**src/rtl/motion_alarm_ctrl.sv**
```systemverilog
// Motion alarm qualifier: per-camera arm/hold FSMs evaluated at frame boundaries,
// blinking border-overlay enables for the RGB mux, and saturating raise counters.
//
// state   | meaning
// --------+-----------------------------------------------------------
// S_IDLE  | no alarm, no motion run in progress
// S_ARM   | counting consecutive motion frames toward ARM_FRAMES
// S_ALARM | alarm asserted, current frame had motion
// S_HOLD  | alarm asserted, counting down motion-free frames
module motion_alarm_ctrl #(
    parameter int ARM_FRAMES   = 3,
    parameter int HOLD_FRAMES  = 8,
    parameter int BLINK_FRAMES = 4
) (
    input  logic        clk,
    input  logic        reset,
    input  logic        frame_tick,
    input  logic        enable,
    input  logic [1:0]  motion_raw,
    input  logic        clr_count,
    output logic [1:0]  alarm,
    output logic [1:0]  overlay_en,
    output logic [1:0]  alarm_rise,
    output logic [15:0] event_count
);

    typedef enum logic [1:0] {S_IDLE, S_ARM, S_ALARM, S_HOLD} state_e;

    localparam logic [3:0] ARM_LAST   = 4'(ARM_FRAMES);
    localparam logic [7:0] HOLD_LOAD  = 8'(HOLD_FRAMES - 1);
    localparam logic [7:0] BLINK_LAST = 8'(BLINK_FRAMES - 1);

    state_e     state_q    [2];
    state_e     state_d    [2];
    logic [3:0] arm_cnt_q  [2];
    logic [3:0] arm_cnt_d  [2];
    logic [7:0] hold_cnt_q [2];
    logic [7:0] hold_cnt_d [2];
    logic [7:0] evt_q      [2];
    logic [7:0] evt_d      [2];
    logic [1:0] seen_q, seen_d;
    logic [1:0] alarm_q, alarm_d;
    logic [1:0] rise_q, rise_d;
    logic [7:0] blink_cnt_q, blink_cnt_d;
    logic       blink_phase_q, blink_phase_d;
    logic [1:0] frame_hit;

    // Per-channel frame qualification, FSM next state and raise counting.
    always_comb begin
        frame_hit = seen_q | motion_raw;
        if (!enable)
            seen_d = 2'b00;
        else if (frame_tick)
            seen_d = 2'b00;
        else
            seen_d = seen_q | motion_raw;

        for (int i = 0; i < 2; i++) begin
            state_d[i]    = state_q[i];
            arm_cnt_d[i]  = arm_cnt_q[i];
            hold_cnt_d[i] = hold_cnt_q[i];
            if (!enable) begin
                state_d[i]    = S_IDLE;
                arm_cnt_d[i]  = 4'd0;
                hold_cnt_d[i] = 8'd0;
            end else if (frame_tick) begin
                case (state_q[i])
                    S_IDLE: begin
                        if (frame_hit[i]) begin
                            if (ARM_FRAMES == 1) begin
                                state_d[i] = S_ALARM;
                            end else begin
                                state_d[i]   = S_ARM;
                                arm_cnt_d[i] = 4'd1;
                            end
                        end
                    end
                    S_ARM: begin
                        if (!frame_hit[i]) begin
                            state_d[i]   = S_IDLE;
                            arm_cnt_d[i] = 4'd0;
                        end else if (arm_cnt_q[i] + 4'd1 == ARM_LAST) begin
                            state_d[i]   = S_ALARM;
                            arm_cnt_d[i] = 4'd0;
                        end else begin
                            arm_cnt_d[i] = arm_cnt_q[i] + 4'd1;
                        end
                    end
                    S_ALARM: begin
                        if (!frame_hit[i]) begin
                            if (HOLD_FRAMES == 0) begin
                                state_d[i] = S_IDLE;
                            end else begin
                                state_d[i]    = S_HOLD;
                                hold_cnt_d[i] = HOLD_LOAD;
                            end
                        end
                    end
                    S_HOLD: begin
                        if (frame_hit[i]) begin
                            state_d[i]    = S_ALARM;
                            hold_cnt_d[i] = 8'd0;
                        end else if (hold_cnt_q[i] == 8'd0) begin
                            state_d[i] = S_IDLE;
                        end else begin
                            hold_cnt_d[i] = hold_cnt_q[i] - 8'd1;
                        end
                    end
                    default: state_d[i] = S_IDLE;
                endcase
            end

            alarm_d[i] = (state_d[i] == S_ALARM) || (state_d[i] == S_HOLD);
            rise_d[i]  = alarm_d[i] & ~alarm_q[i];

            evt_d[i] = evt_q[i];
            if (clr_count)
                evt_d[i] = 8'd0;
            else if (rise_d[i] && (evt_q[i] != 8'hFF))
                evt_d[i] = evt_q[i] + 8'd1;
        end
    end

    // Shared blink timer; parked at visible phase while no channel is alarming.
    always_comb begin
        blink_cnt_d   = blink_cnt_q;
        blink_phase_d = blink_phase_q;
        if (alarm_q == 2'b00) begin
            blink_cnt_d   = 8'd0;
            blink_phase_d = 1'b1;
        end else if (enable && frame_tick && (BLINK_FRAMES != 0)) begin
            if (blink_cnt_q == BLINK_LAST) begin
                blink_cnt_d   = 8'd0;
                blink_phase_d = ~blink_phase_q;
            end else begin
                blink_cnt_d = blink_cnt_q + 8'd1;
            end
        end
    end

    // State and output registers.
    always_ff @(posedge clk or posedge reset) begin
        if (reset) begin
            for (int i = 0; i < 2; i++) begin
                state_q[i]    <= S_IDLE;
                arm_cnt_q[i]  <= 4'd0;
                hold_cnt_q[i] <= 8'd0;
                evt_q[i]      <= 8'd0;
            end
            seen_q        <= 2'b00;
            alarm_q       <= 2'b00;
            rise_q        <= 2'b00;
            blink_cnt_q   <= 8'd0;
            blink_phase_q <= 1'b1;
        end else begin
            for (int i = 0; i < 2; i++) begin
                state_q[i]    <= state_d[i];
                arm_cnt_q[i]  <= arm_cnt_d[i];
                hold_cnt_q[i] <= hold_cnt_d[i];
                evt_q[i]      <= evt_d[i];
            end
            seen_q        <= seen_d;
            alarm_q       <= alarm_d;
            rise_q        <= rise_d;
            blink_cnt_q   <= blink_cnt_d;
            blink_phase_q <= blink_phase_d;
        end
    end

    assign alarm       = alarm_q;
    assign overlay_en  = alarm_q & {2{blink_phase_q}};
    assign alarm_rise  = rise_q;
    assign event_count = {evt_q[1], evt_q[0]};

endmodule

```
**config.mk**
```make
export PLATFORM = asap7
export DESIGN_NAME = motion_alarm_ctrl
export DESIGN_NICKNAME = d
export VERILOG_FILES = /design/src/rtl/motion_alarm_ctrl.sv
export SDC_FILE = /design/constraint.sdc
export NUM_CORES = 1
export LEC_CHECK = 0
export BUFFER_PORTS_ARGS = -buffer_cell BUFx2_ASAP7_75t_R
export CORE_MARGIN = 1
export CORE_UTILIZATION = 25
export CORNER = BC
export CTS_CLUSTER_SIZE = 14
export DETAILED_ROUTE_END_ITERATION = 8
export PLACE_DENSITY = 0.52
export SLEW_MARGIN = 20
export SYNTH_ARGS = -nofsm -noshare
export SYNTH_HDL_FRONTEND = slang
export SYNTH_SLANG_ARGS = --single-unit
```
**constraint.sdc**
```tcl
# times in ps, capacitances in fF
create_clock -name clk -period 280 [get_ports clk]
set_input_delay 56 -clock clk [delete_from_list [all_inputs] [get_ports clk]]
set_output_delay 56 -clock clk [all_outputs]
set_load 0.5 [all_outputs]
```
==> flow_summary.toml, run 1 <==
[route]
route.detailed.drc = 0
first_iter_violations = 139
wl_per_cell_um = 1.75
drt_pass1_iterations = 3
drt-total-wl_um = 991
via_per_inst = 6.43
ant_nets = 0
vias = 3633

[yosys]
netlist_top_cells_area = "DFFASRHQNx1, AO21x1, AND3x1"
synth.yosys.warnings = 1
syn_inst = 371
syn-cell-area_um2 = 50.1
yosysSeqAreaShare_pct = 43.1
yosysTopAreaCell = "DFFASRHQNx1"
avgSynthCellArea_um2 = 0.135
netlist-cell-type-count = 37
async_flop_share_pct = 100
ys.flop_type = "DFFASRHQNx1"
synth-seq-cells = 57
yosysTopAreaCellShare_pct = 43.1

[clock_tree]
clock_sinks = 57
path_clk_slew_ps = 14
ctsLongestPathBuffers = 2
root_buffer = "BUFx4"
cts_resized = 0
cts_buffers = 9
clock_latency_ps = 46
post-cts-setup-buffers = 0
cts_hold_buffers = 0
cts_tree = "built"
cts_max_level = 3

[die]
core_area_um2 = 198
num_io_pins = 29
dieArea_um2 = 261
fp.dieW_um = 16.2
start_util_pct = 25.3
num_rows = 52
die_h_um = 16.2

[final_layout]
layout-drive-gt1-share_pct = 24.5
finalInstanceArea_um2 = 58.6
area_growth_pct = 16.9
fill_cells = 905
mostFrequentLayoutCells = "DFFASRHQNx1, TIEHIx1, INVx1"
fin_nets = 465
antennaDiodeCount = 0

[worst_setup_path]
r2r_end = "event_count[15]"
worstSetupStartpointType = "flip-flop"
r2r-start = "arm_cnt_q[0]"
worstSetupPathType = "flip-flop to flip-flop"
critPathMaxFanout = 6
rrSetupSlack_ps = 60
arrival_ps = 253
worstPathRequired_ps = 312
critPathCapture = "event_count[15]"
cp-end-kind = "flip-flop"
rr_worst_depth = 6
setup.worst_path.start = "arm_cnt_q[0]"

[global_route]
gr-usage-all-layers_pct = 4.70
grt.overflow.total = 0
grt_pass1_vias = 3405
grt_pass1_wl_um = 1600
grt_max_degree = 24

[pwr]
power.density_nw_per_um2 = 9100
finalPower_uw = 533
power_leakage_nw = 27.5
vdd_drop_max_v = 0.00245

[placement]
place_area_um2 = 57.1
pre_cts_ws_ps = 61.9
hpwl_um = 718
gp_congestion = 0.536
numPortBuffers = 28

[timing]
setup_viol = 0
hold_violations = 0
fmax_mhz = 4540
holdWs_ps = 19.4
fin_crit_sh_pct = 78.7
rsz0062_at_grt = "no"
setup_ws_ps = 59.7
final_max_slew_viol_count = 0
fin_skew_ps = 2.29
max_slew_margin_pct = 74.9
min_period_ps = 220
final.setup.tns_ps = 0
worst-slew-pin-transition_ps = 80.4

[run]
cap_violations = 0

[run_status]
status = "completed"

[worst_hold_path]
hold_path.class = "primary input to flip-flop"
[state kept, by name, indices dropped and copies added (netlist names)]
register,count
alarm,2
alarm_rise,2
arm_cnt_q,8
blink_cnt_q,8
blink_phase_q,1
event_count,16
hold_cnt_q,16
seen_q,2
state_q,2
[critical path: stages (launching register included)]
cell and delay, ps:
DFFASRHQNx1 56, INVx1 17, OR4x1 33, OR5x1 46, INVx2 17, AND3x1 20, OA21x2 15
[logic make-up (layout without fill, tap and decap cells)]
| group | count (synthesis) | in the layout | synth area share (%) |
|---|---|---|---|
| buf+inv | 69 | 103 | 7.07 |
| flops | 57 | 57 | 43.1 |
| xor+xnor | 8 | 8 | 2.56 |
| other cells | 1 | 57 | 0.0873 |
| compound gates | 84 | 84 | 18.1 |
| simple gates | 152 | 152 | 29.0 |
[layer usage]
| metal | GRT usage [%] | vias up | wire, um |
|---|---|---|---|
| M5 | 1.86 | 0 | 32 |
| M6 | 0 | 0 | 0 |
| M2 | 10.9 | 2077 | 425 |
| M4 | 1.57 | 25 | 58 |
| M7 | 0 | - | 0 |
| M1 | - | 1404 | - |
| M3 | 8.74 | 127 | 474 |
[layout make-up]
cell class	count	area [um^2]	share of cell area, %
Tie cell	57	2.49	4.26
Timing Repair Buffer	34	2.62	4.48
Clock buffer	14	1.49	2.54
Sequential cell	57	21.6	36.9
Multi-Input combinational cell	244	24.9	42.5
Tap cell	104	3.03	5.18
Inverter	55	2.43	4.16
[how the worst min path moves through the flow]
stage,startpoint,endpoint,slack (ps),depth (start not counted)
after detailed placement,hold_cnt_q[7],hold_cnt_q[7],40,1
after global placement,hold_cnt_q[7],hold_cnt_q[7],40,1
after CTS,clr_count,event_count[9],17,2
after global routing,clr_count,event_count[9],17,2
after floorplan,hold_cnt_q[7],hold_cnt_q[7],38,1
final,clr_count,event_count[9],19,2
[where the power goes]
| group | internal (mW) | total (mW) | switching [mW] |
|---|---|---|---|
| Clock | 0.122 | 0.228 | 0.106 |
| Combinational | 0.0362 | 0.0919 | 0.0557 |
| Sequential | 0.198 | 0.213 | 0.0156 |
| Total | 0.356 | 0.533 | 0.177 |
[cell usage after synthesis (all sizes together) (4+ instances only)]
library cell  instances
BUF                  14
OR3                  14
AND3                 30
OR5                   7
NAND2                23
AO21                 32
XNOR2                 5
OR4                  11
AND4                 15
DFFASRHQN            57
INV                  55
AOI21                 4
OAI21                11
OA21                 14
OA211                 9
AND2                 20
NOR2                 19
OR2                   6
[stage by stage]
stage,utilization [%],cells
2_1_floorplan,-,427
3_3_place_gp,28.9,551
3_5_place_dp,28.9,551
4_1_cts,29.6,565
5_1_grt,29.6,565
6_report,29.6,565
No activity file was read; power rests on OpenSTA's default activity.
==> run 2: changes to the inputs <==
Settings changed: PLACE_DENSITY 0.52 to 0.53.
Clock period 280 ps to 175 ps, I/O delays scaled along.
==> flow_summary.toml, run 2 (synthesis gave the netlist of run 1 again) <==
[route]
drt-total-wl_um = 1090
first_iter_violations = 94
route.detailed.drc = 0
via_per_inst = 6.29
drt_pass1_iterations = 3
vias = 4123
wl_per_cell_um = 1.67
ant_nets = 0

[final_layout]
area_growth_pct = 34.6
final_core_util_pct = 34.1
antennaDiodeCount = 0
layout-drive-gt1-share_pct = 39.9
fin_nets = 554
finalInstanceArea_um2 = 67.4
final_common_cell = "BUFx3"
fill_cells = 979
instances_no_fill = 655
mostFrequentLayoutCells = "BUFx3, DFFASRHQNx1, TIEHIx1"

[clock_tree]
cts_max_level = 3
cts_tree = "built"
cts_buffers = 9
ctsLongestPathBuffers = 2
clock_sinks = 57
path_clk_slew_ps = 16
root_buffer = "BUFx4"
clock_latency_ps = 47

[run_status]
violations = "setup timing"
status = "finished, violations left"

[timing]
final.setup.tns_ps = -158
min_period_ps = 189
fin_crit_sh_pct = 108
max_slew_margin_pct = 82.9
setup_viol = 26
rsz0062_at_grt = "yes"
fin_skew_ps = 2.85
holdWs_ps = 7.71
setup_ws_ps = -14.2
final_max_slew_viol_count = 0
worst-slew-pin-transition_ps = 54.6
hold_violations = 0
fmax_mhz = 5290

[worst_setup_path]
rrSetupSlack_ps = -14
worstPathRequired_ps = 209
worstSetupStartpointType = "flip-flop"
critPathMaxFanout = 5
worstSetupPathType = "flip-flop to flip-flop"
arrival_ps = 223
cp-end-kind = "flip-flop"

[placement]
hpwl_um = 796
numPortBuffers = 28
dp.cells = 618
place_area_um2 = 63.3
pre_cts_ws_ps = -16.8
gp_congestion = 0.549

[die]
dieArea_um2 = 261
num_io_pins = 29
fp.dieW_um = 16.2
start_util_pct = 25.3
num_rows = 52
die_h_um = 16.2
core_area_um2 = 198

[run]
cap_violations = 0

[global_route]
grt_pass1_wl_um = 1770
gr-usage-all-layers_pct = 5.20
grt_pass1_vias = 3744
grt_max_degree = 35
grt.overflow.total = 0

[worst_hold_path]
hold_path.class = "primary input to asynchronous set/reset pin"

[pwr]
finalPower_uw = 936
vdd_drop_max_v = 0.00383
power_leakage_nw = 38.7
power.density_nw_per_um2 = 13900
[run 2: changes by cell type in the layout (fill, tap and decap cells not counted), moves of 3 or more]
cell / before / now
INVx2: 2 / 7
INVx1: 53 / 47
BUFx2: 31 / 26
AND4x2: 1 / 4
BUFx3: 5 / 92
NOR2x2: 0 / 3
NOR2x1: 19 / 16
INVx3: 0 / 4
AND4x1: 14 / 11
[run 2: area by class of cell]
cell class,count,area [um^2],area share [%]
inverter,55,2.54,3.76
tie,57,2.49,3.70
clock buffer,11,1.33,1.97
timing repair buffer,121,10.4,15.4
sequential,57,21.6,32.0
clock inverter,4,0.321,0.476
tap,104,3.03,4.50
multi-input combinational,246,25.7,38.2
[run 2: repair_timing]
action | CTS | global route
hold buffers | 2 | 0
gates resized for setup | 12 | 8
setup buffers | 12 | 6
pin swaps | 28 | 24
setup endpoints to repair | 38 | 42
hold endpoints to repair | 14 | 0
cloned | 2 | 0
[run 2: final timing paths]
path	start	endpoint	cells after the start
min in group clk	clr_count	event_count[9]	3
setup / recovery	event_count[8]	event_count[10]	5
hold / removal	reset	event_count[11]	3
max in group asynchronous	reset	hold_cnt_q[10]	4
hold reg to reg	hold_cnt_q[7]	hold_cnt_q[7]	1
setup reg to reg	event_count[8]	event_count[10]	5
[run 2: per-layer routing]
metal | GRT usage [%] | up-vias | wire [um]
M6 | 0 | 0 | 0
M3 | 10.2 | 166 | 541
M2 | 11.5 | 2336 | 449
M7 | 0 | - | 0
M5 | 1.91 | 0 | 28
M4 | 1.76 | 33 | 74
M1 | - | 1588 | -
[run 2: report_power, final]
group          total (mW)  internal (mW)  switching, mW
combinational       0.209         0.0954          0.114
sequential          0.330          0.316         0.0141
clock               0.398          0.199          0.199
total               0.936          0.610          0.326
[run 2: worst max-delay path: stages (launching register included)]
cell and delay (ps):
DFFASRHQNx1 43, OR5x1 38, OR4x2 34, AND5x2 23, XNOR2x2 23, AND2x4 13
==> run 3: changes to the inputs <==
Settings changed: BUFFER_PORTS_ARGS -buffer_cell BUFx2_ASAP7_75t_R to default, DONT_BUFFER_PORTS from default to 1, PLACE_DENSITY 0.53 to 0.52.
==> flow_summary.toml, run 3 (synthesis gave the netlist of run 1 again) <==
[worst_setup_path]
path_delay_family = "simple AND/OR/NAND/NOR gates"
cp_cell_sequence = "OR5x1, OR4x2, AND5x2, NAND3x1, AND3x2"
arrival_ps = 225
r2r_end = "event_count[12]"
worstPathRequired_ps = 209
setup.worst_path.start = "event_count[8]"
worst-path-buf-inv = 0
rrSetupSlack_ps = -16
worstSetupStartpointType = "flip-flop"
slowest_delay_ps = 44
worstSetupPathType = "flip-flop to flip-flop"
critPathMaxFanout = 5
r2r-start = "event_count[8]"
cpMaxStageDelayCell = "DFFASRHQNx1"
rr_worst_depth = 5
cp-end-kind = "flip-flop"

[clock_tree]
cts_max_level = 3
root_buffer = "BUFx4"
cts_tree = "built"
ctsLongestPathBuffers = 2
clock_latency_ps = 47
path_clk_slew_ps = 16
clock_sinks = 57
cts_buffers = 9

[global_route]
grt_max_degree = 20
gr-usage-all-layers_pct = 5.26
grt.overflow.total = 0
grt_pass1_vias = 3659
grt_pass1_wl_um = 1750

[route]
first_iter_violations = 60
drt-total-wl_um = 1100
ant_nets = 0
vias = 3978
drt_pass1_iterations = 3
wl_per_cell_um = 1.74
route.detailed.drc = 0
via_per_inst = 6.30

[pwr]
vdd_drop_max_v = 0.00397
finalPower_uw = 960
power_leakage_nw = 38.4
power.density_nw_per_um2 = 14500

[timing]
max_slew_margin_pct = 75.7
min_period_ps = 191
setup_ws_ps = -16.4
holdWs_ps = 4.27
fmax_mhz = 5220
fin_skew_ps = 3.51
worst-slew-pin-transition_ps = 77.9
hold_violations = 0
rsz0062_at_grt = "yes"
fin_crit_sh_pct = 109
setup_viol = 16
final_max_slew_viol_count = 0

[final_layout]
finalInstanceArea_um2 = 66.0
mostFrequentLayoutCells = "BUFx3, DFFASRHQNx1, TIEHIx1"
final_core_util_pct = 33.4
multi_input_area_um2 = 25.8
layout-drive-gt1-share_pct = 37.4
fill_cells = 918
regArea_um2 = 21.6
fin_nets = 529
area_growth_pct = 31.8
antennaDiodeCount = 0
final_common_cell = "BUFx3"

[die]
start_util_pct = 25.3
num_io_pins = 29
core_area_um2 = 198
num_rows = 52
die_h_um = 16.2
dieArea_um2 = 261
fp.dieW_um = 16.2

[placement]
hpwl_um = 793
gp_congestion = 0.541
pre_cts_ws_ps = -12.4
numPortBuffers = 0
place_area_um2 = 60.6

[run_status]
violations = "setup timing"
status = "finished, violations left"

[worst_hold_path]
min_from = "clr_count"
worstHoldEndpoint = "event_count[4]"
hold_path.class = "primary input to flip-flop"
min_path_cells = 3

[run]
cap_violations = 0
run 3: cell count changes in the layout (fill, tap and decap cells not counted), moves of 2 or more:
cell and change:
BUFx2 -14, BUFx3 -15, NAND2x2 +2, NAND2x1 -2, BUFx6f +5
run 3: power breakdown:
part,leakage [nW],internal [mW],switching (mW)
logic,31.0,0.0875,0.106
clock network,1.52,0.241,0.196
registers,5.89,0.316,0.0128
run 3: repair_timing:
| action | in CTS | in global routing |
|---|---|---|
| setup buffers | 8 | 14 |
| pin swaps | 23 | 18 |
| resized for setup | 8 | 9 |
| cloned | 1 | 1 |
| hold buffers | 8 | 3 |
| endpoints found under the setup margin | 32 | 38 |
| hold endpoints to repair | 18 | 3 |
run 3: metrics by stage:
stage	instances	setup TNS, ps
6_report	631	-99.9
5_1_grt	631	-183
4_1_cts	614	-106
3_5_place_dp	582	-91.1
3_3_place_gp	582	-69.7
2_1_floorplan	427	-221
run 3: metal layers:
layer | up-vias | routed length (um) | global-route usage [%] | share of wire (%)
M1 | 1538 | - | - | -
M6 | 0 | 0 | 0 | 0
M7 | - | 0 | 0 | 0
M3 | 181 | 542 | 10.2 | 49
M2 | 2232 | 440 | 11.6 | 40
M4 | 27 | 92 | 2.64 | 8.4
M5 | 0 | 20 | 1.26 | 1.8
run 3: worst reg2reg max path: cells and delay by family (launching register included):
kind | cells | stage delay [ps]
DFF | 1 | 44
and+or+nand+nor | 5 | 133
run 3: area by class of cell:
class	count	share of cell area, %
Multi-Input combinational cell	246	39.0
Tie cell	57	3.78
Inverter	55	3.86
Timing Repair Buffer	96	13.2
Sequential cell	57	32.7
Tap cell	104	4.59
Clock inverter	3	0.375
Clock buffer	13	2.47
run 3: worst max-delay path by stage:
stage                                  to  slack [ps]  depth (start not counted)
after floorplan           event_count[10]         -25                          5
after global placement    event_count[12]         -10                          5
after detailed placement  event_count[12]         -12                          5
after CTS                 event_count[12]         -14                          5
after global routing      event_count[12]         -18                          5
final                     event_count[12]         -16                          5
